This design was run with modified .lib files in place of the original ASAP7 PDK's. Gate delays, capacitances and power were changed (see the excerpt below), so these are not the results of the original ASAP7. The PDK's .lef, .gds and wire RC files are unchanged.

### config.mk
export PLATFORM = asap7
export DESIGN_NAME = pfiform_join_arb
export DESIGN_NICKNAME = d
export VERILOG_FILES = /design/src/rtl/pfiform_pkg.sv /design/src/rtl/pfiform_join_arb_rr_arb2.sv /design/src/rtl/pfiform_join_arb.sv
export SDC_FILE = /design/constraint.sdc
export NUM_CORES = 1
export LEC_CHECK = 0
export ABC_AREA = 1
export BC_NLDM_LIB_FILES = /design/modified/asap7sc7p5t_AO_RVT_FF_nldm_211120.lib /design/modified/asap7sc7p5t_INVBUF_RVT_FF_nldm_220122.lib /design/modified/asap7sc7p5t_OA_RVT_FF_nldm_211120.lib /design/modified/asap7sc7p5t_SIMPLE_RVT_FF_nldm_211120.lib /design/modified/asap7sc7p5t_SEQ_RVT_FF_nldm_220123.lib
export BUFFER_PORTS_ARGS = -buffer_cell BUFx2_ASAP7_75t_R
export CAP_MARGIN = 30
export CORE_UTILIZATION = 45
export CORNER = BC
export DETAILED_ROUTE_END_ITERATION = 8
export PLACE_DENSITY_LB_ADDON = 0.1
export SLEW_MARGIN = 40
export SYNTH_ARGS = -nofsm -noshare
export SYNTH_HDL_FRONTEND = slang
export SYNTH_SLANG_ARGS = --single-unit
### constraint.sdc
# times in ps, capacitances in fF
create_clock -name i_core_clk -period 860 [get_ports i_core_clk]
set_input_delay 43 -clock i_core_clk [delete_from_list [all_inputs] [get_ports i_core_clk]]
set_output_delay 43 -clock i_core_clk [all_outputs]
set_load 3 [all_outputs]
### src/rtl/pfiform_pkg.sv
// Shared types and constants for the PFIFORM join-side logic.
package pfiform_pkg;

   localparam int unsigned ELEM_W   = 6;
   localparam int unsigned LANES    = 16;
   localparam int unsigned DATA_W   = ELEM_W * LANES;
   localparam int unsigned AMOUNT_W = 4;

   typedef enum logic {
      IDLE,
      BURST
   } state_t;

   // Beat amount is encoded as elements-1; widen by one bit so 15 -> 16 fits.
   function automatic logic [AMOUNT_W:0] amount_to_count(input logic [AMOUNT_W-1:0] amount);
      return {1'b0, amount} + (AMOUNT_W+1)'(1);
   endfunction

endpackage

### src/rtl/pfiform_join_arb_rr_arb2.sv
// Combinational two-way round-robin pick: on a tie the requester that did
// not own the previous burst wins.
module rr_arb2 (
   input  logic [1:0] valid_i,
   input  logic       last_owner_i,
   output logic       owner_o,
   output logic       found_o
);

   // Pick the single valid requester, or alternate on a tie.
   always_comb begin
      found_o = |valid_i;
      owner_o = 1'b0;
      unique case (valid_i)
         2'b01:   owner_o = 1'b0;
         2'b10:   owner_o = 1'b1;
         2'b11:   owner_o = ~last_owner_i;
         default: owner_o = 1'b0;
      endcase
   end

endmodule

### src/rtl/pfiform_join_arb.sv
// Two-requester burst arbiter feeding the PFIFORM join (write) port.
// One owner per burst, round-robin on ties, bursts capped at MAX_BURST beats,
// one idle bubble between bursts, running tally of joined elements.
module pfiform_join_arb
   import pfiform_pkg::*;
#(
   parameter int unsigned MAX_BURST = 64,
   parameter int unsigned CNT_W     = 16
) (
   input  logic                i_core_clk,
   input  logic                i_rx_rst,
   input  logic                i_req0_valid,
   input  logic                i_req0_last,
   input  logic [AMOUNT_W-1:0] i_req0_amount,
   input  logic [DATA_W-1:0]   i_req0_data,
   output logic                o_req0_ready,
   input  logic                i_req1_valid,
   input  logic                i_req1_last,
   input  logic [AMOUNT_W-1:0] i_req1_amount,
   input  logic [DATA_W-1:0]   i_req1_data,
   output logic                o_req1_ready,
   output logic                o_join_enable,
   input  logic                i_join_permit,
   output logic [AMOUNT_W-1:0] o_join_amount,
   output logic [DATA_W-1:0]   o_join_data,
   output logic [1:0]          o_grant,
   output logic                o_burst_trunc,
   output logic [CNT_W-1:0]    o_elem_count
);

   // Beat index at which the cap forces a release (this is beat MAX_BURST).
   localparam logic [7:0] CapBeat = 8'(MAX_BURST - 1);

   state_t           state_q;
   logic             owner_q;
   logic             last_owner_q;
   logic [7:0]       beat_cnt_q;
   logic [1:0]       grant_q;
   logic             trunc_q;
   logic [CNT_W-1:0] elem_cnt_q;

   logic                pick_owner;
   logic                pick_found;
   logic                in_burst;
   logic                own_valid;
   logic                own_last;
   logic [AMOUNT_W-1:0] own_amount;
   logic [DATA_W-1:0]   own_data;
   logic                xfer;
   logic                cap_hit;

   rr_arb2 u_rr_arb2 (
      .valid_i      ({i_req1_valid, i_req0_valid}),
      .last_owner_i (last_owner_q),
      .owner_o      (pick_owner),
      .found_o      (pick_found)
   );

   // Owner-side mux; data and amount are forced to zero outside a burst.
   always_comb begin
      in_burst   = (state_q == BURST);
      own_valid  = in_burst & (owner_q ? i_req1_valid : i_req0_valid);
      own_last   = owner_q ? i_req1_last : i_req0_last;
      own_amount = '0;
      own_data   = '0;
      if (in_burst) begin
         own_amount = owner_q ? i_req1_amount : i_req0_amount;
         own_data   = owner_q ? i_req1_data : i_req0_data;
      end
      xfer    = own_valid & i_join_permit;
      cap_hit = (beat_cnt_q == CapBeat);
   end

   // Join-side and requester handshake outputs.
   always_comb begin
      o_join_enable = own_valid;
      o_join_amount = own_amount;
      o_join_data   = own_data;
      o_req0_ready  = xfer & ~owner_q;
      o_req1_ready  = xfer & owner_q;
      o_grant       = grant_q;
      o_burst_trunc = trunc_q;
      o_elem_count  = elem_cnt_q;
   end

   // Burst FSM with registered grant, truncation pulse and element tally.
   always_ff @(posedge i_core_clk or posedge i_rx_rst) begin
      if (i_rx_rst) begin
         state_q      <= IDLE;
         owner_q      <= 1'b0;
         last_owner_q <= 1'b1;
         beat_cnt_q   <= '0;
         grant_q      <= 2'b00;
         trunc_q      <= 1'b0;
         elem_cnt_q   <= '0;
      end else begin
         trunc_q <= 1'b0;
         unique case (state_q)
            IDLE: begin
               if (pick_found) begin
                  state_q    <= BURST;
                  owner_q    <= pick_owner;
                  grant_q    <= pick_owner ? 2'b10 : 2'b01;
                  beat_cnt_q <= '0;
               end
            end
            BURST: begin
               if (xfer) begin
                  beat_cnt_q <= beat_cnt_q + 8'd1;
                  elem_cnt_q <= elem_cnt_q + CNT_W'(amount_to_count(own_amount));
                  if (own_last || cap_hit) begin
                     state_q      <= IDLE;
                     last_owner_q <= owner_q;
                     grant_q      <= 2'b00;
                     beat_cnt_q   <= '0;
                     trunc_q      <= ~own_last;
                  end
               end
            end
            default: state_q <= IDLE;
         endcase
      end
   end

endmodule
### asap7_excerpts/config.mk
# Some lines of asap7/config.mk
# A value set with ?= is a default, which the design's own settings replace.
export DONT_USE_CELLS          = *x1p*_ASAP7* *xp*_ASAP7*
export DONT_USE_CELLS          += SDF* ICG*
export IO_PLACER_H             ?= M4
export IO_PLACER_V             ?= M5
export MIN_ROUTING_LAYER       ?= M2
export MIN_CLK_ROUTING_LAYER   ?= M4
export MAX_ROUTING_LAYER       ?= M7
### asap7_excerpts/tech.lef
# Some lines of asap7/lef/asap7_tech_1x_201209.lef
LAYER M2
  TYPE ROUTING ;
  DIRECTION HORIZONTAL ;
  WIDTH 0.018 ;
  PITCH 0.045 0.036 ;
END M2
LAYER M3
  TYPE ROUTING ;
  DIRECTION VERTICAL ;
  PITCH 0.036 ;
  WIDTH 0.018 ;
END M3
LAYER M4
  TYPE ROUTING ;
  DIRECTION HORIZONTAL ;
  PITCH 0.048 ;
  WIDTH 0.024 ;
END M4
LAYER M5
  TYPE ROUTING ;
  DIRECTION VERTICAL ;
  PITCH 0.048 ;
  WIDTH 0.024 ;
END M5
LAYER M6
  TYPE ROUTING ;
  DIRECTION HORIZONTAL ;
  PITCH 0.064 ;
  WIDTH 0.032 ;
END M6
LAYER M7
  TYPE ROUTING ;
  DIRECTION VERTICAL ;
  PITCH 0.064 ;
  WIDTH 0.032 ;
  TYPE ROUTING ;
  DIRECTION VERTICAL ;
END M7
# Some lines of asap7/lef/asap7sc7p5t_28_R_1x_220121a.lef
SITE asap7sc7p5t
  CLASS CORE ;
  SIZE 0.054 BY 0.270 ;
END asap7sc7p5t
### asap7_excerpts/setRC.tcl
# Some lines of asap7/setRC.tcl
# Resistance in kohm and capacitance in fF, per um of wire. Final timing uses extracted values instead.
set_layer_rc -layer M2 -resistance 4.62311E-02 -capacitance 1.84542E-01
set_layer_rc -layer M3 -resistance 3.63251E-02 -capacitance 1.53955E-01
set_layer_rc -layer M4 -resistance 2.03083E-02 -capacitance 1.89434E-01
set_layer_rc -layer M5 -resistance 1.93005E-02 -capacitance 1.71593E-01
set_layer_rc -layer M6 -resistance 1.18619E-02 -capacitance 1.76146E-01
set_layer_rc -layer M7 -resistance 1.25311E-02 -capacitance 1.47030E-01
set_wire_rc -signal -resistance 3.23151E-02 -capacitance 1.73323E-01
set_wire_rc -clock -resistance 5.13971E-02 -capacitance 1.44549E-01
### asap7_excerpts/modified/cells.lib
/* modified .lib (not the original values) */
/* An excerpt, not the whole library; the values are the modified ones that the flow read. It holds,
   for a selection of cell families, the type with the most instances after synthesis (run 1). Some
   cells of the worst setup path after layout (run 1) are included. Some of that path's arcs have
   their delay table, with only the index points near the path's slews and loads. Where several
   tables fit an arc's edges, the slowest sets its delay; tables that set no delay on this path are
   left out. The other tables are samples, cut to their first index points. All files have the units
   and conditions of the first. Everything else is left out. */
/* /design/modified/asap7sc7p5t_AO_RVT_FF_nldm_211120.lib (modified) */
library (asap7sc7p5t_AO_RVT_FF_nldm_211120) {
  delay_model : table_lookup;
  capacitive_load_unit (1,ff);
  leakage_power_unit : "1pW";
  time_unit : "1ps";
  voltage_unit : "1V";
  input_threshold_pct_fall : 50;
  input_threshold_pct_rise : 50;
  nom_voltage : 0.77;
  output_threshold_pct_fall : 50;
  output_threshold_pct_rise : 50;
  slew_lower_threshold_pct_fall : 10;
  slew_lower_threshold_pct_rise : 10;
  slew_upper_threshold_pct_fall : 90;
  slew_upper_threshold_pct_rise : 90;
  lu_table_template (delay_template_7x7_x1) {
    variable_1 : input_net_transition;
    variable_2 : total_output_net_capacitance;
  }
  cell (AOI21x1_ASAP7_75t_R) {
    area : 0.11664;
    leakage_power () {
      value : 46.0518;
    }
    pin (Y) {
      direction : output;
      function : "(!A1 * !B) + (!A2 * !B)";
      timing () {
        related_pin : "A1";
        timing_sense : negative_unate;
        timing_type : combinational;
        cell_rise (delay_template_7x7_x1) {
          index_1 ("5, 10, 20");
          index_2 ("0.36, 0.72");
          values ( \
            "7.6989, 9.03564", \
            "8.91177, 10.3978", \
            "10.5712, 12.2823" \
          );
        }
      }
    }
    pin (A1) {
      direction : input;
      capacitance : 1.53734;
    }
    pin (A2) {
      direction : input;
      capacitance : 1.35131;
    }
    pin (B) {
      direction : input;
      capacitance : 1.53961;
    }
  }
}
/* /design/modified/asap7sc7p5t_INVBUF_RVT_FF_nldm_220122.lib (modified) */
library (asap7sc7p5t_INVBUF_RVT_FF_nldm_211120) {
  lu_table_template (delay_template_7x7_x1) {
    variable_1 : input_net_transition;
    variable_2 : total_output_net_capacitance;
  }
  power_lut_template (power_template_7x7_x1) {
    variable_1 : input_transition_time;
    variable_2 : total_output_net_capacitance;
  }
  cell (BUFx16f_ASAP7_75t_R) {
    area : 0.32076;
    pin (Y) {
      direction : output;
      function : "A";
      timing () {
        related_pin : "A";
        timing_sense : positive_unate;
        timing_type : combinational;
        cell_rise (delay_template_7x7_x1) {
          index_1 ("20, 40, 80, 160");
          index_2 ("23.04, 46.08");
          values ( \
            "33.8611, 41.3197", \
            "40.2447, 47.8586", \
            "48.6709, 56.3802", \
            "59.2992, 67.4461" \
          );
        }
      }
    }
    pin (A) {
      direction : input;
      capacitance : 2.44165;
    }
  }
  cell (BUFx2_ASAP7_75t_R) {
    area : 0.0729;
    leakage_power () {
      value : 59.1454;
    }
    pin (Y) {
      direction : output;
      function : "A";
      timing () {
        related_pin : "A";
        timing_sense : positive_unate;
        timing_type : combinational;
        cell_rise (delay_template_7x7_x1) {
          index_1 ("10, 20, 40");
          index_2 ("2.88, 5.76");
          values ( \
            "25.6901, 32.0097", \
            "29.8763, 36.1798", \
            "35.7034, 42.0277" \
          );
        }
      }
      internal_power () {
        related_pin : "A";
        rise_power (power_template_7x7_x1) {
          index_1 ("5, 10, 20");
          index_2 ("1.44, 2.88");
          values ( \
            "0.324442, 0.339248", \
            "0.314731, 0.327623", \
            "0.306485, 0.315492" \
          );
        }
      }
    }
    pin (A) {
      direction : input;
      capacitance : 0.542419;
    }
  }
  cell (BUFx3_ASAP7_75t_R) {
    area : 0.08748;
    pin (Y) {
      direction : output;
      function : "A";
      timing () {
        related_pin : "A";
        timing_sense : positive_unate;
        timing_type : combinational;
        cell_rise (delay_template_7x7_x1) {
          index_1 ("40, 80, 160");
          index_2 ("11.52, 23.04, 46.08");
          values ( \
            "45.302, 61.0744, 92.5152", \
            "52.7384, 68.6055, 100.053", \
            "62.2479, 78.0078, 109.588" \
          );
        }
      }
    }
    pin (A) {
      direction : input;
      capacitance : 0.651902;
    }
  }
  cell (INVx1_ASAP7_75t_R) {
    area : 0.04374;
    leakage_power () {
      value : 26.093;
    }
    pin (Y) {
      direction : output;
      function : "!A";
    }
    pin (A) {
      direction : input;
      capacitance : 0.793111;
    }
  }
  cell (INVx3_ASAP7_75t_R) {
    area : 0.0729;
    pin (Y) {
      direction : output;
      function : "!A";
      timing () {
        related_pin : "A";
        timing_sense : negative_unate;
        timing_type : combinational;
        cell_rise (delay_template_7x7_x1) {
          index_1 ("40, 80, 160");
          index_2 ("23.04, 46.08");
          values ( \
            "45.4496, 71.1039", \
            "60.6729, 89.152", \
            "81.7696, 119.646" \
          );
        }
      }
    }
    pin (A) {
      direction : input;
      capacitance : 2.27296;
    }
  }
}
/* /design/modified/asap7sc7p5t_OA_RVT_FF_nldm_211120.lib (modified) */
library (asap7sc7p5t_OA_RVT_FF_nldm_211120) {
  lu_table_template (delay_template_7x7_x1) {
    variable_1 : input_net_transition;
    variable_2 : total_output_net_capacitance;
  }
  power_lut_template (power_template_7x7_x1) {
    variable_1 : input_transition_time;
    variable_2 : total_output_net_capacitance;
  }
  cell (OA21x2_ASAP7_75t_R) {
    area : 0.10206;
    leakage_power () {
      value : 99.4501;
    }
    pin (Y) {
      direction : output;
      function : "(A1 * B) + (A2 * B)";
      timing () {
        related_pin : "B";
        timing_sense : positive_unate;
        timing_type : combinational;
        when : "(A1 * !A2)";
        cell_rise (delay_template_7x7_x1) {
          index_1 ("5, 10, 20, 40");
          index_2 ("1.44, 2.88, 5.76");
          values ( \
            "21.249, 24.5907, 30.3268", \
            "22.4517, 25.7913, 31.5278", \
            "24.8004, 28.1353, 33.8763", \
            "28.444, 31.8659, 37.6925" \
          );
        }
      }
      internal_power () {
        related_pin : "B";
        when : "(!A1 * A2)";
        rise_power (power_template_7x7_x1) {
          index_1 ("5, 10, 20");
          index_2 ("1.44, 2.88");
          values ( \
            "0.172458, 0.180439", \
            "0.167772, 0.175223", \
            "0.163994, 0.169326" \
          );
        }
      }
    }
    pin (A1) {
      direction : input;
      capacitance : 0.878067;
    }
    pin (A2) {
      direction : input;
      capacitance : 0.920856;
    }
    pin (B) {
      direction : input;
      capacitance : 0.903576;
    }
  }
}
/* /design/modified/asap7sc7p5t_SIMPLE_RVT_FF_nldm_211120.lib (modified) */
library (asap7sc7p5t_SIMPLE_RVT_FF_nldm_250407) {
  lu_table_template (delay_template_7x7) {
    variable_1 : input_net_transition;
    variable_2 : total_output_net_capacitance;
  }
  cell (AND2x2_ASAP7_75t_R) {
    area : 0.08748;
    cell_leakage_power : 83.1644;
    leakage_power () {
      value : 83.1644;
    }
    pin (Y) {
      direction : output;
      function : "(A * B)";
      timing () {
        related_pin : "A";
        timing_sense : positive_unate;
        timing_type : combinational;
        cell_rise (delay_template_7x7) {
          index_1 ("5, 10");
          index_2 ("1.44, 2.88, 5.76");
          values ( \
            "21.8431, 25.5833, 32.0351", \
            "23.3011, 27.0377, 33.481" \
          );
        }
      }
    }
    pin (A) {
      direction : input;
      capacitance : 0.588148;
    }
    pin (B) {
      direction : input;
      capacitance : 0.600091;
    }
  }
  cell (FAx1_ASAP7_75t_R) {
    area : 0.20412;
    cell_leakage_power : 116.344;
    leakage_power () {
      value : 116.344;
    }
    pin (CON) {
      direction : output;
      function : "(!A * !B) + (!A * !CI) + (!B * !CI)";
      timing () {
        related_pin : "A";
        timing_sense : negative_unate;
        timing_type : combinational;
        cell_rise (delay_template_7x7) {
          index_1 ("5, 10");
          index_2 ("0.72, 1.44");
          values ( \
            "16.7149, 21.2129", \
            "18.3265, 22.8397" \
          );
        }
      }
    }
    pin (SN) {
      direction : output;
      function : "(A * B * !CI) + (A * !B * CI) + (!A * B * CI) + (!A * !B * !CI)";
    }
    pin (A) {
      direction : input;
      capacitance : 2.28847;
    }
    pin (B) {
      direction : input;
      capacitance : 2.51102;
    }
    pin (CI) {
      direction : input;
      capacitance : 1.84944;
    }
  }
  cell (NAND2x1_ASAP7_75t_R) {
    area : 0.08748;
    cell_leakage_power : 84.7064;
    leakage_power () {
      value : 84.7064;
    }
    pin (Y) {
      direction : output;
      function : "(!A) + (!B)";
      timing () {
        related_pin : "A";
        timing_sense : negative_unate;
        timing_type : combinational;
        cell_rise (delay_template_7x7) {
          index_1 ("5, 10");
          index_2 ("0.72, 1.44");
          values ( \
            "9.53858, 12.0014", \
            "11.5546, 14.0321" \
          );
        }
      }
    }
    pin (A) {
      direction : input;
      capacitance : 1.0574;
    }
    pin (B) {
      direction : input;
      capacitance : 1.05894;
    }
  }
  cell (NOR2x1_ASAP7_75t_R) {
    area : 0.08748;
    cell_leakage_power : 27.9825;
    leakage_power () {
      value : 27.9825;
    }
    pin (Y) {
      direction : output;
      function : "(!A * !B)";
      timing () {
        related_pin : "A";
        timing_sense : negative_unate;
        timing_type : combinational;
        cell_rise (delay_template_7x7) {
          index_1 ("5, 10, 20");
          index_2 ("0.72, 1.44, 2.88");
          values ( \
            "8.44325, 10.794, 15.3917", \
            "9.95984, 12.3856, 17.0063", \
            "11.9137, 14.8059, 19.9403" \
          );
        }
      }
    }
    pin (A) {
      direction : input;
      capacitance : 1.52522;
    }
    pin (B) {
      direction : input;
      capacitance : 1.54587;
    }
  }
  cell (OR2x2_ASAP7_75t_R) {
    area : 0.08748;
    cell_leakage_power : 108.935;
    leakage_power () {
      value : 108.935;
    }
    pin (Y) {
      direction : output;
      function : "(A) + (B)";
      timing () {
        related_pin : "A";
        timing_sense : positive_unate;
        timing_type : combinational;
        cell_rise (delay_template_7x7) {
          index_1 ("5, 10, 20");
          index_2 ("1.44, 2.88");
          values ( \
            "18.2831, 21.2979", \
            "20.2808, 23.2878", \
            "24.046, 27.0528" \
          );
        }
      }
    }
    pin (A) {
      direction : input;
      capacitance : 0.82099;
    }
    pin (B) {
      direction : input;
      capacitance : 0.81802;
    }
  }
  cell (TIEHIx1_ASAP7_75t_R) {
    area : 0.04374;
    cell_leakage_power : 0.683228;
    leakage_power () {
      value : 0.683228;
    }
    pin (H) {
      direction : output;
      function : "1";
    }
  }
  cell (XOR2x2_ASAP7_75t_R) {
    area : 0.16038;
    cell_leakage_power : 162.452;
    leakage_power () {
      value : 162.452;
    }
    pin (Y) {
      direction : output;
      function : "(A * !B) + (!A * B)";
      timing () {
        related_pin : "A";
        timing_sense : non_unate;
        timing_type : combinational;
        cell_rise (delay_template_7x7) {
          index_1 ("5, 10");
          index_2 ("1.44, 2.88, 5.76");
          values ( \
            "43.8906, 48.8027, 57.1646", \
            "46.6786, 51.5985, 59.9587" \
          );
        }
      }
    }
    pin (A) {
      direction : input;
      capacitance : 1.04562;
    }
    pin (B) {
      direction : input;
      capacitance : 1.13583;
    }
  }
}
/* /design/modified/asap7sc7p5t_SEQ_RVT_FF_nldm_220123.lib (modified) */
library (asap7sc7p5t_SEQ_RVT_FF_nldm_220123) {
  lu_table_template (delay_template_7x7) {
    variable_1 : input_net_transition;
    variable_2 : total_output_net_capacitance;
  }
  power_lut_template (passive_power_template_7x1) {
    variable_1 : input_transition_time;
  }
  cell (DFFASRHQNx1_ASAP7_75t_R) {
    area : 0.37908;
    leakage_power () {
      value : 163.977;
    }
    pin (QN) {
      direction : output;
      function : "IQN";
      timing () {
        related_pin : "CLK";
        timing_sense : non_unate;
        timing_type : rising_edge;
        cell_fall (delay_template_7x7) {
          index_1 ("20, 40");
          index_2 ("11.52, 23.04, 46.08");
          values ( \
            "140.323, 191.297, 289.815", \
            "147.968, 199.005, 297.614" \
          );
        }
      }
    }
    pin (CLK) {
      direction : input;
      capacitance : 0.508184;
      internal_power () {
        when : "(!D * !RESETN * !SETN * !QN)";
        rise_power (passive_power_template_7x1) {
          index_1 ("5, 10, 20");
          values ( \
            "0.4014, 0.395592, 0.389966" \
          );
        }
      }
    }
    pin (D) {
      direction : input;
      capacitance : 0.629663;
    }
    pin (RESETN) {
      direction : input;
      capacitance : 0.810938;
    }
    pin (SETN) {
      direction : input;
      capacitance : 1.1761;
    }
    ff (IQN,IQNN) {
      clear : "!SETN";
      clocked_on : "CLK";
      next_state : "!D";
      preset : "!RESETN";
    }
  }
}
# results with the modified .lib
==> After elaboration in Yosys (flattened, before gate mapping) <==
Cells that the tools add are included.
{ "op_classes": {"n_eq_ne": 6, "n_bitwise": 8, "mux": 23, "reduce_logical": 7, "n_addsub": 3} }
{ "op_table": {"columns": ["op", "count"], "rows": [
  ["$mux W96", 2],
  ["$mux W8", 3],
  ["$add A16 B5 Y16", 1],
  ["$pmux W8 S2", 1],
  ["$add A8 B1 Y8 const B", 1],
  ["$eq A8 B6 Y1 const B", 1],
  ["$mux W1", 8],
  ["$mux W2", 4],
  ["$mux W4", 2],
  ["$reduce_and A2 Y1", 3],
  ["$reduce_and A3 Y1", 2],
  ["$add A4 B1 Y5 const B", 1],
  ["$and A1 B1 Y1", 4],
  ["$eq A2 B2 Y1 const B", 2],
  ["$ne A2 B1 Y1 const B", 2],
  ["$not A1 Y1", 4],
  ["$pmux W1 S2", 2],
  ["$pmux W2 S2", 1],
  ["$ne A2 B2 Y1 const B", 1],
  ["$reduce_or A2 Y1", 1],
  ["$logic_or A1 B1 Y1", 1]
]} }
{ "word_totals": {"wordCells": 54, "ff_bits": 30, "output_inout_bits": 122, "input_bits": 207} }

==> Depth between registers and ports, before layout <==
Gate-level depths: netlist (run 1).
{ "logic_depth": {"depth_word": 5, "mapped_depth": 16, "mapped_depth_nobuf": 15} }

==> Hierarchy <==
From an unflattened synthesis (run 1), not the netlist that was laid out.
{ "hier_totals": {"cells_unflattened": 453, "area_unflattened_um2": 51.540} }
{ "by_module_without_submodules": {"columns": ["mod", "seq_area_each_um2", "area_per_inst_um2", "instances", "cells_per_inst"], "rows": [
  ["pfiform_join_arb", 11.372, 51.278, 1, 450],
  ["rr_arb2", 0.000, 0.262, 1, 3]
]} }

==> Worst setup path before layout (run 1) <==
No wires, ideal clock.
{ "synth_timing": {"path_kind": "reg-to-reg", "startpoint": "reg state_q, in the netlist in_burst", "endpoint": "reg elem_cnt_q[12], in the netlist o_elem_count[12]", "arrival_ps": 429.8, "period_less_slack_ps": 457.3, "path_stages_with_launch": 16, "setup_time_ps": 27.5, "n_path_buf": 2, "setup_slack_ps": 402.7, "path_cell_list": "DFFASRHQNx1 -> BUFx3 -> INVx1 -> BUFx2 -> OAI21x1 -> AOI21x1 -> FAx1 -> INVx1 -> NAND3x1 -> AOI21x1 -> NAND2x1 -> INVx1 -> NAND2x1 -> NAND2x1 -> NAND2x1 -> INVx1"} }
{ "synth_between": {"elab_chain_len": 3, "elab_cells_between_ends": 6, "cone_classes": "2 x add/sub; 1 x mux; 2 x bitwise; 1 x reduce/logical"} }
{ "synth_lines": {"columns": ["item", "line", "rtl"], "rows": [
  ["start, declared", "pfiform_join_arb.sv:34", "state_t state_q;"],
  ["start signal, assigned", "pfiform_join_arb.sv:89", "state_q <= IDLE;"],
  ["start signal, assigned", "pfiform_join_arb.sv:101", "state_q <= BURST;"],
  ["start signal, assigned", "pfiform_join_arb.sv:112", "state_q <= IDLE;"],
  ["$mux W4", "pfiform_join_arb.sv:66", "if (in_burst) begin"],
  ["net o_join_amount[1]", "pfiform_join_arb.sv:24", "output logic [AMOUNT_W-1:0] o_join_amount,"],
  ["$add A4 B1 Y5", "pfiform_pkg.sv:16", "return {1'b0, amount} + (AMOUNT_W+1)'(1);"],
  ["$add A16 B5 Y16", "pfiform_join_arb.sv:110", "elem_cnt_q <= elem_cnt_q + CNT_W'(amount_to_count(own_amount));"],
  ["end signal, assigned", "pfiform_join_arb.sv:110", null],
  ["end, declared", "pfiform_join_arb.sv:40", "logic [CNT_W-1:0] elem_cnt_q;"]
]} }
The timed path passes the listed nets, and every way through them passes these cells.
A chain may end at the register's enable or synchronous reset.

==> Worst setup path after layout (run 1) <==
{ "layout_timing": {"startpoint": "reg state_q, in the netlist in_burst", "endpoint": "out o_join_data[84]"} }
{ "layout_between": {"elab_chain_len": 1} }
{ "layout_lines": {"columns": ["item", "line", "rtl"], "rows": [
  ["$mux W96", "pfiform_join_arb.sv:66", null],
  ["end, declared", "pfiform_join_arb.sv:25", "output logic [DATA_W-1:0] o_join_data,"]
]} }
Every way passes these cells.

==> The excerpt's cells in the synthesized netlist (run 1) <==
{ "synth_cell_usage": {"columns": ["cell", "count", "area_um2"], "rows": [
  ["OA21x2", 197, 20.106],
  ["INVx1", 46, 2.012],
  ["BUFx2", 34, 2.479],
  ["DFFASRHQNx1", 30, 11.372],
  ["NAND2x1", 27, 2.362],
  ["NOR2x1", 27, 2.362],
  ["AOI21x1", 13, 1.516],
  ["OR2x2", 6, 0.525],
  ["XOR2x2", 5, 0.802],
  ["AND2x2", 5, 0.437],
  ["FAx1", 1, 0.204],
  ["BUFx3", 1, 0.087],
  ["INVx3", 1, 0.073],
  ["TIEHIx1", 1, 0.044],
  ["types not in the excerpt (14)", 48, 6.109],
  ["total", 442, 50.491]
]} }

==> Slew, load and delay along the final worst setup path (run 1) <==
Loads are pin plus wire capacitance. Wire resistance can move a delay away from a plain table lookup.
{ "layout_path_start": {"path_kind": "reg-to-output", "launch_clock_arrival_ps": 57.3} }
{ "layout_path_arcs": {"columns": ["cell", "arc", "edges", "wire_delay_in_ps", "input_transition_ps", "output_load_fF", "cell_delay_ps", "out_arrival_ps"], "rows": [
  ["DFFASRHQNx1", "CLK -> QN", "rise -> fall", 0.0, 30.3, 12.13, 146.4, 203.7],
  ["INVx3", "A -> Y", "fall -> rise", 1.1, 133.7, 24.28, 74.9, 279.7],
  ["BUFx3", "A -> Y", "rise -> rise", 1.0, 102.9, 12.66, 55.9, 336.6],
  ["BUFx16f", "A -> Y", "rise -> rise", 1.5, 48.0, 24.20, 39.8, 377.8],
  ["BUFx16f", "A -> Y", "rise -> rise", 6.7, 34.1, 23.95, 35.8, 420.3],
  ["OA21x2", "B -> Y", "rise -> rise", 7.8, 35.6, 1.00, 26.6, 454.6],
  ["OA21x2", "B -> Y", "rise -> rise", 0.1, 11.2, 1.46, 22.7, 477.4],
  ["BUFx2", "A -> Y", "rise -> rise", 0.3, 15.3, 3.21, 28.5, 506.2]
]} }
{ "layout_capture": {"arrival_ps": 506.5, "required_ps": 817.0, "setup_slack_ps": 310.5} }

# results with the modified .lib
==> impl_metrics.toml, run 1 <==
[status]
status = "completed"

[cells_and_area]
syn_to_final_growth_pct = 54.0
final_cell_mix = "334 x BUFx2, 197 x OA21x2, 43 x INVx1"
mostFrequentLayoutCell = "BUFx2"
nFillCells = 567
n_antenna_cell = 0
drive_above_1_share_pct = 73.3
nets = 987

[setup_path]
end_kind = "primary output"
cp_max_fo = 23
critPathArrivalTime_ps = 507
critical_path_class = "flip-flop to primary output"
cp-start-kind = "flip-flop"
reg2reg_depth = 13
required_ps = 817

[clock_network]
htreeDepth = 2
cts_made_buffers = 5
clkSlewWorstSetupHoldPaths_ps = 31
cts_hold_buffers = 1
root_buffer = "BUFx2"
clock_latency_ps = 58
cts_sinks = 30
cts_tree = "done"
cts_resized = 0
post-cts-setup-buffers = 0
cts_max_path_buffers = 2

[grt]
track_usage_pct = 13.5
first_global_vias = 5141
grt_max_degree = 57
grt_pass1_wl_um = 2770
grt.overflow.total = 0

[logic_synthesis]
avgSynthCellArea_um2 = 0.114
async_flop_share_pct = 100
seq_area_frac_synth_pct = 22.5
synth_ff_type = "DFFASRHQNx1"
syn_inst = 442
synth.yosys.warnings = 1
synth.distinct_cells = 28
synth_seq_cells = 30
syn_area_um2 = 50.5

[sta]
period_share_pct = 63.9
min_period_ps = 550
clock_skew_ps = 4.00
finalSetupTns_ps = 0
finalSetupViolCount = 0
rsz0062_at_grt = "false"
worst_slew_pin_slew_ps = 162
clock.fmax_ghz = 1.82
hold_viol = 0
max-slew-margin-rel_pct = 49.4
maxSlewViolCount = 0

[die]
dieArea_um2 = 159
core_um2 = 108
die_h_um = 12.6
rows = 38
start_util_pct = 46.7
io_pins = 329
die_w_um = 12.6

[pwr]
p_per_area_nw_per_um2 = 11500
ir_worst_vdd_uv = 4850
finalPower_w = 0.000891
power_frac_seq_pct = 11.0
clkPwrFrac_pct = 3.6
netSwitchingPower_w = 0.000423
p_leak_nw = 34.9
combPwrFrac_pct = 85.4
switching_share_pct = 47.4
intPower_w = 0.000468

[placement]
place.gp.congestion = 0.605
dp_hpwl_um = 1580
portBuffers = 328

[drt]
via_per_inst = 6.68
wl_per_cell_um = 2.18
m2_length_um = 613
wirelength_um = 1870
first_pass_iters = 3
m4_length_um = 262
wl_m3_um = 802
drtIter0Drc = 124
drc = 0
num_vias = 5701
drtAntennaViolNets = 0
top_layer = "M5"

[run]
maxCapViolCount = 0

[min_path]
hold_class = "primary input to async pin"
[area by class of cell]
class                           count  area (µm²)  share of cell area, %
Clock buffer                        6       0.481                  0.619
Inverter                           48        2.26                   2.91
Multi-Input combinational cell    327        34.2                   44.0
Sequential cell                    30        11.4                   14.6
Tap cell                           76        2.22                   2.85
Tie cell                           30        1.31                   1.69
Timing Repair Buffer              337        25.9                   33.3
[flip-flops by register name (all words and copies together) (netlist names)]
register	cells
last_owner_q	1
o_elem_count	16
owner_q	1
o_grant	2
beat_cnt_q	8
o_burst_trunc	1
in_burst	1
[cells in the mapped netlist (all sizes together) (6+ instances only)]
master     instances  area share, %
AOI21             13            3.0
BUF               36            5.4
DFFASRHQN         30             23
INV               48            4.3
NAND2             33            6.4
NAND3              8            2.5
NOR2              29            5.3
OA21             197             40
OAI21             10            2.3
OR2                6            1.0
[metal layers]
layer  vias up  global-route usage [%]
M6           0                       0
M4         220                    6.09
M3         517                    25.2
M2        2829                    28.4
M1        2135                       -
M7           -                       0
M5           0                    7.33
[final timing paths]
| check | startpoint | end | slack (ps) |
|---|---|---|---|
| setup / recovery | in_burst$_DFF_PP0_ | o_join_data[84] | 310 |
| hold / removal | i_rx_rst | o_elem_count[8]$_DFFE_PP0P_ | 10 |
| setup reg to reg | in_burst$_DFF_PP0_ | o_elem_count[12]$_DFFE_PP0P_ | 327 |
| hold reg to reg | o_grant[0]$_DFFE_PP0P_ | o_grant[0]$_DFFE_PP0P_ | 73 |
| max in group asynchronous | i_rx_rst | last_owner_q$_DFFE_PP1P_ | 765 |
| min in group i_core_clk | i_req0_valid | in_burst$_DFF_PP0_ | 16 |
[logic make-up (layout without fill, tap and decap cells)]
logic type | Yosys count | count (layout) | share of synthesized area [%]
buffers and inverters | 84 | 391 | 9.67
xor gates and xnor gates | 5 | 5 | 1.59
and+or+nand+nor | 93 | 93 | 18.8
DFF | 30 | 30 | 22.5
AOI/OAI and AO/OA | 227 | 227 | 46.7
adders and majority gates | 2 | 2 | 0.664
other | 1 | 30 | 0.0866
[power groups by stage]
stage	sequential (W)	combinational, W	clock [W]
after floorplan	0.0000922	0.000541	0
after global placement	0.0000992	0.000738	0
after detailed placement	0.0000996	0.000753	0
after CTS	0.0000978	0.000755	0.0000322
after global routing	0.0000988	0.000786	0.0000337
final	0.0000976	0.000761	0.0000323
[worst max-delay path, cell delays in order, from the launching register on]
cell and delay, ps:
DFFASRHQNx1 146, INVx3 75, BUFx3 56, BUFx16f 40
BUFx16f 36, OA21x2 27, OA21x2 23, BUFx2 29
[through the flow]
stage / instances / utilization [%] / hold WS [ps] / setup WS, ps / cell area, µm²
floorplan: 471 / - / 60.8 / 403 / 51.8
global placement: 842 / 69.9 / 72.3 / 301 / 75.6
detailed placement: 844 / 70.6 / 62.6 / 287 / 76.2
CTS: 851 / 71.1 / 10.5 / 273 / 76.8
global route: 854 / 72.0 / 10.1 / 298 / 77.7
finish: 854 / 72.0 / 10.4 / 310 / 77.7
No activity file was read; power rests on OpenSTA's default activity.
==> run 2: changes to the inputs <==
--- a/config.mk
+++ b/config.mk
@@ -5,11 +5,11 @@
 export SDC_FILE = /design/constraint.sdc
 export NUM_CORES = 1
 export LEC_CHECK = 0
-export ABC_AREA = 1
+export ABC_AREA = 0
 export BC_NLDM_LIB_FILES = /design/modified/asap7sc7p5t_AO_RVT_FF_nldm_211120.lib /design/modified/asap7sc7p5t_INVBUF_RVT_FF_nldm_220122.lib /design/modified/asap7sc7p5t_OA_RVT_FF_nldm_211120.lib /design/modified/asap7sc7p5t_SIMPLE_RVT_FF_nldm_211120.lib /design/modified/asap7sc7p5t_SEQ_RVT_FF_nldm_220123.lib
 export BUFFER_PORTS_ARGS = -buffer_cell BUFx2_ASAP7_75t_R
 export CAP_MARGIN = 30
-export CORE_UTILIZATION = 45
+export CORE_UTILIZATION = 43
 export CORNER = BC
 export DETAILED_ROUTE_END_ITERATION = 8
 export PLACE_DENSITY_LB_ADDON = 0.1
==> constraint.sdc (replaced) <==
# times in ps, capacitances in fF
create_clock -name i_core_clk -period 560 [get_ports i_core_clk]
set_input_delay 28 -clock i_core_clk [delete_from_list [all_inputs] [get_ports i_core_clk]]
set_output_delay 28 -clock i_core_clk [all_outputs]
set_load 3 [all_outputs]
# results with the modified .lib
==> run 2 against run 1 <==
Critical path depth increased by 1; worst hold slack got worse by 7.9 ps; cell count up 7.6%; routed wire length up 0.59%; flip-flop and latch count did not move; die area up 9.3%; clock power up 110%; power increased by 57%; critical endpoint is now o_elem_count[14]$_DFFE_PP0P_; highest routed layer unchanged.
==> impl_metrics.toml, run 2 <==
[status]
status = "completed"

[drt]
wirelength_um = 1880
wl_per_cell_um = 2.04
drtAntennaViolNets = 0
m2_length_um = 592
m4_length_um = 304
drc = 0
num_vias = 5746
wl_m3_um = 789
first_pass_iters = 4
drtIter0Drc = 83
via_per_inst = 6.25

[sta]
rsz0062_at_grt = "false"
finalSetupViolCount = 0
hold_ws_ps = 2.50
clock.fmax_ghz = 2.09
period_share_pct = 85.6
hold_viol = 0
finalSetupTns_ps = 0
min_period_ps = 479
clock_skew_ps = 3.99
maxSlewViolCount = 0
max-slew-margin-rel_pct = 45.8
worst_slew_pin_slew_ps = 173

[setup_path]
critical_path_class = "flip-flop to flip-flop"
end_kind = "flip-flop"
cp_top_family = "simple AND/OR/NAND/NOR gates"
required_ps = 601
cp_cell_sequence = "BUFx3 > AND2x4 > AO21x1 > AND2x4 > NAND2x2 > OR5x1 > OR5x1 > XNOR2x1"
crit_cells = 8
slowest_stage = "DFFASRHQNx1"
critPathArrivalTime_ps = 520
crit_path_max_incr_delay_ps = 108
cp-start-kind = "flip-flop"
cp_max_fo = 46
path_buf_inv = 1
reg2reg_depth = 8

[logic_synthesis]
synthSimpleGateAreaFrac_pct = 42.0
async_flop_share_pct = 100
synth_seq_cells = 30
yosysTopAreaCellShare_pct = 32.8
ys_top_cells_by_count = "201 x AND2x2, 105 x AO21x1, 33 x BUFx2, 30 x DFFASRHQNx1, 28 x INVx1"
synth_ff_type = "DFFASRHQNx1"
yosys.area_share.adder_pct = 0.870
synth_compound_gate_area_share_pct = 21.7
syn_area_um2 = 53.6
seq_area_frac_synth_pct = 21.2
synth.yosys.warnings = 1
avgSynthCellArea_um2 = 0.107
synth.distinct_cells = 33
synth_top_area_cell = "AND2x2"
synth.area.top_cells = "AND2x2 33%, DFFASRHQNx1 21%, AO21x1 17%"
synth_most_common_cell = "AND2x2"
synth-xor-area-share_pct = 5.57
syn_inst = 501
synth_comb_area_leader = "simple AND/OR/NAND/NOR gates"

[clock_network]
cts_resized = 0
cts_max_path_buffers = 2
cts_tree = "done"
cts_sinks = 30
cts_made_buffers = 5
root_buffer = "BUFx4"
htreeDepth = 2
clkSlewWorstSetupHoldPaths_ps = 24
clock_latency_ps = 65

[die]
dieArea_um2 = 173
core_um2 = 123
die_w_um = 13.2
io_pins = 329
rows = 41
start_util_pct = 43.5
die_h_um = 13.2

[run]
maxCapViolCount = 0

[grt]
use_m3_pct = 22.9
first_global_vias = 5349
grt_util_m2_pct = 24.6
busiest_layer = "M2"
grt.overflow.total = 0
grt_max_degree = 98
track_usage_pct = 12.7
grt_pass1_wl_um = 2830
grtUsagem4_pct = 8.18

[cells_and_area]
n_antenna_cell = 0
mostFrequentLayoutCell = "BUFx2"
final_util_pct = 65.1
syn_to_final_growth_pct = 49.5
nFillCells = 715
final_cell_mix = "332 x BUFx2, 201 x AND2x2, 105 x AO21x1"
drive_above_1_share_pct = 69.1
final_area_um2 = 80.1
largest_register_ffs = 16
nets = 1044

[pwr]
switching_share_pct = 39.5
netSwitchingPower_w = 0.000554
power_frac_seq_pct = 10.3
p_per_area_nw_per_um2 = 17500
combPwrFrac_pct = 84.7
intPower_w = 0.000847
ir_worst_vdd_uv = 10100
clkPwrFrac_pct = 4.9
p_leak_nw = 42.2

[placement]
postPlaceCellArea_um2 = 78.5
place.gp.congestion = 0.590
portBuffers = 328
dp_hpwl_um = 1570

[min_path]
hold_class = "primary input to async pin"
## run 2: cell types whose count changed in the layout (fill, tap and decap cells not counted), sizes merged, moves of 16 or more
cell and delta:
AND2 +198, OA21 -193, AO21 +101, NAND2 -23
NOR2 -23, INV -17, XNOR2 +16
## run 2: power by group through the flow
stage / clock [W] / combinational (W) / sequential [W]
2_1_floorplan: 0 / 0.000892 / 0.000140
3_3_place_gp: 0 / 0.00116 / 0.000147
3_5_place_dp: 0 / 0.00117 / 0.000147
4_1_cts: 0.0000692 / 0.00117 / 0.000145
5_1_grt: 0.0000722 / 0.00123 / 0.000147
6_report: 0.0000691 / 0.00119 / 0.000145
## run 2: worst paths after layout
check | start | end | slack (ps)
min in group i_core_clk | i_join_permit | o_elem_count[1]$_DFFE_PP0P_ | 6
worst min register to register | o_elem_count[1]$_DFFE_PP0P_ | o_elem_count[1]$_DFFE_PP0P_ | 74
max in group asynchronous | i_rx_rst | last_owner_q$_DFFE_PP1P_ | 484
worst max-delay path | owner_q$_DFFE_PP0P_ | o_elem_count[14]$_DFFE_PP0P_ | 81
worst min-delay path | i_rx_rst | beat_cnt_q[2]$_DFFE_PP0P_ | 2
worst max register to register | owner_q$_DFFE_PP0P_ | o_elem_count[14]$_DFFE_PP0P_ | 81
## run 2: logic make-up after synthesis
family / Yosys count
simple gates: 253
other cells: 1
fa+ha+maj: 3
xor+xnor: 18
compound gates: 126
flops: 30
buf+inv: 70
## run 2: final cells by class
cell class / count / area [µm²] / share of cell area [%]
clock buffers: 7 / 0.700 / 0.873
clock inverters: 1 / 0.0583 / 0.0728
inverters: 30 / 1.36 / 1.69
multi-input cells: 400 / 37.6 / 46.9
flip-flops and latches: 30 / 11.4 / 14.2
well taps: 82 / 2.39 / 2.98
tie cells: 30 / 1.31 / 1.64
repair buffers: 339 / 25.4 / 31.7
## run 2: metal layers
metal  up-vias  share of wire (%)
M7           -                  0
M6           0                  0
M5           0                 10
M4         189                 16
M3         536                 42
M2        2777                 32
M1        2244                  -
## run 2: repair_timing
action / in CTS / in global routing
hold buffers: 3 / 0
setup buffers: 0 / 0
hold endpoints to repair: 31 / 0
## run 2: worst register-to-register path, stage by stage (launching register included)
cell	delay (ps)
DFFASRHQNx1	108
BUFx3	80
AND2x4	53
AO21x1	23
AND2x4	28
NAND2x2	46
OR5x1	53
OR5x1	32
XNOR2x1	33
## run 2: per-stage QoR
stage	instances	setup slack [ps]	power, W
after global placement	906	95.1	0.00131
after global routing	919	68.3	0.00145
final	919	80.5	0.00140
after CTS	917	84.2	0.00138
after floorplan	530	49.8	0.00103
after detailed placement	906	85.9	0.00131
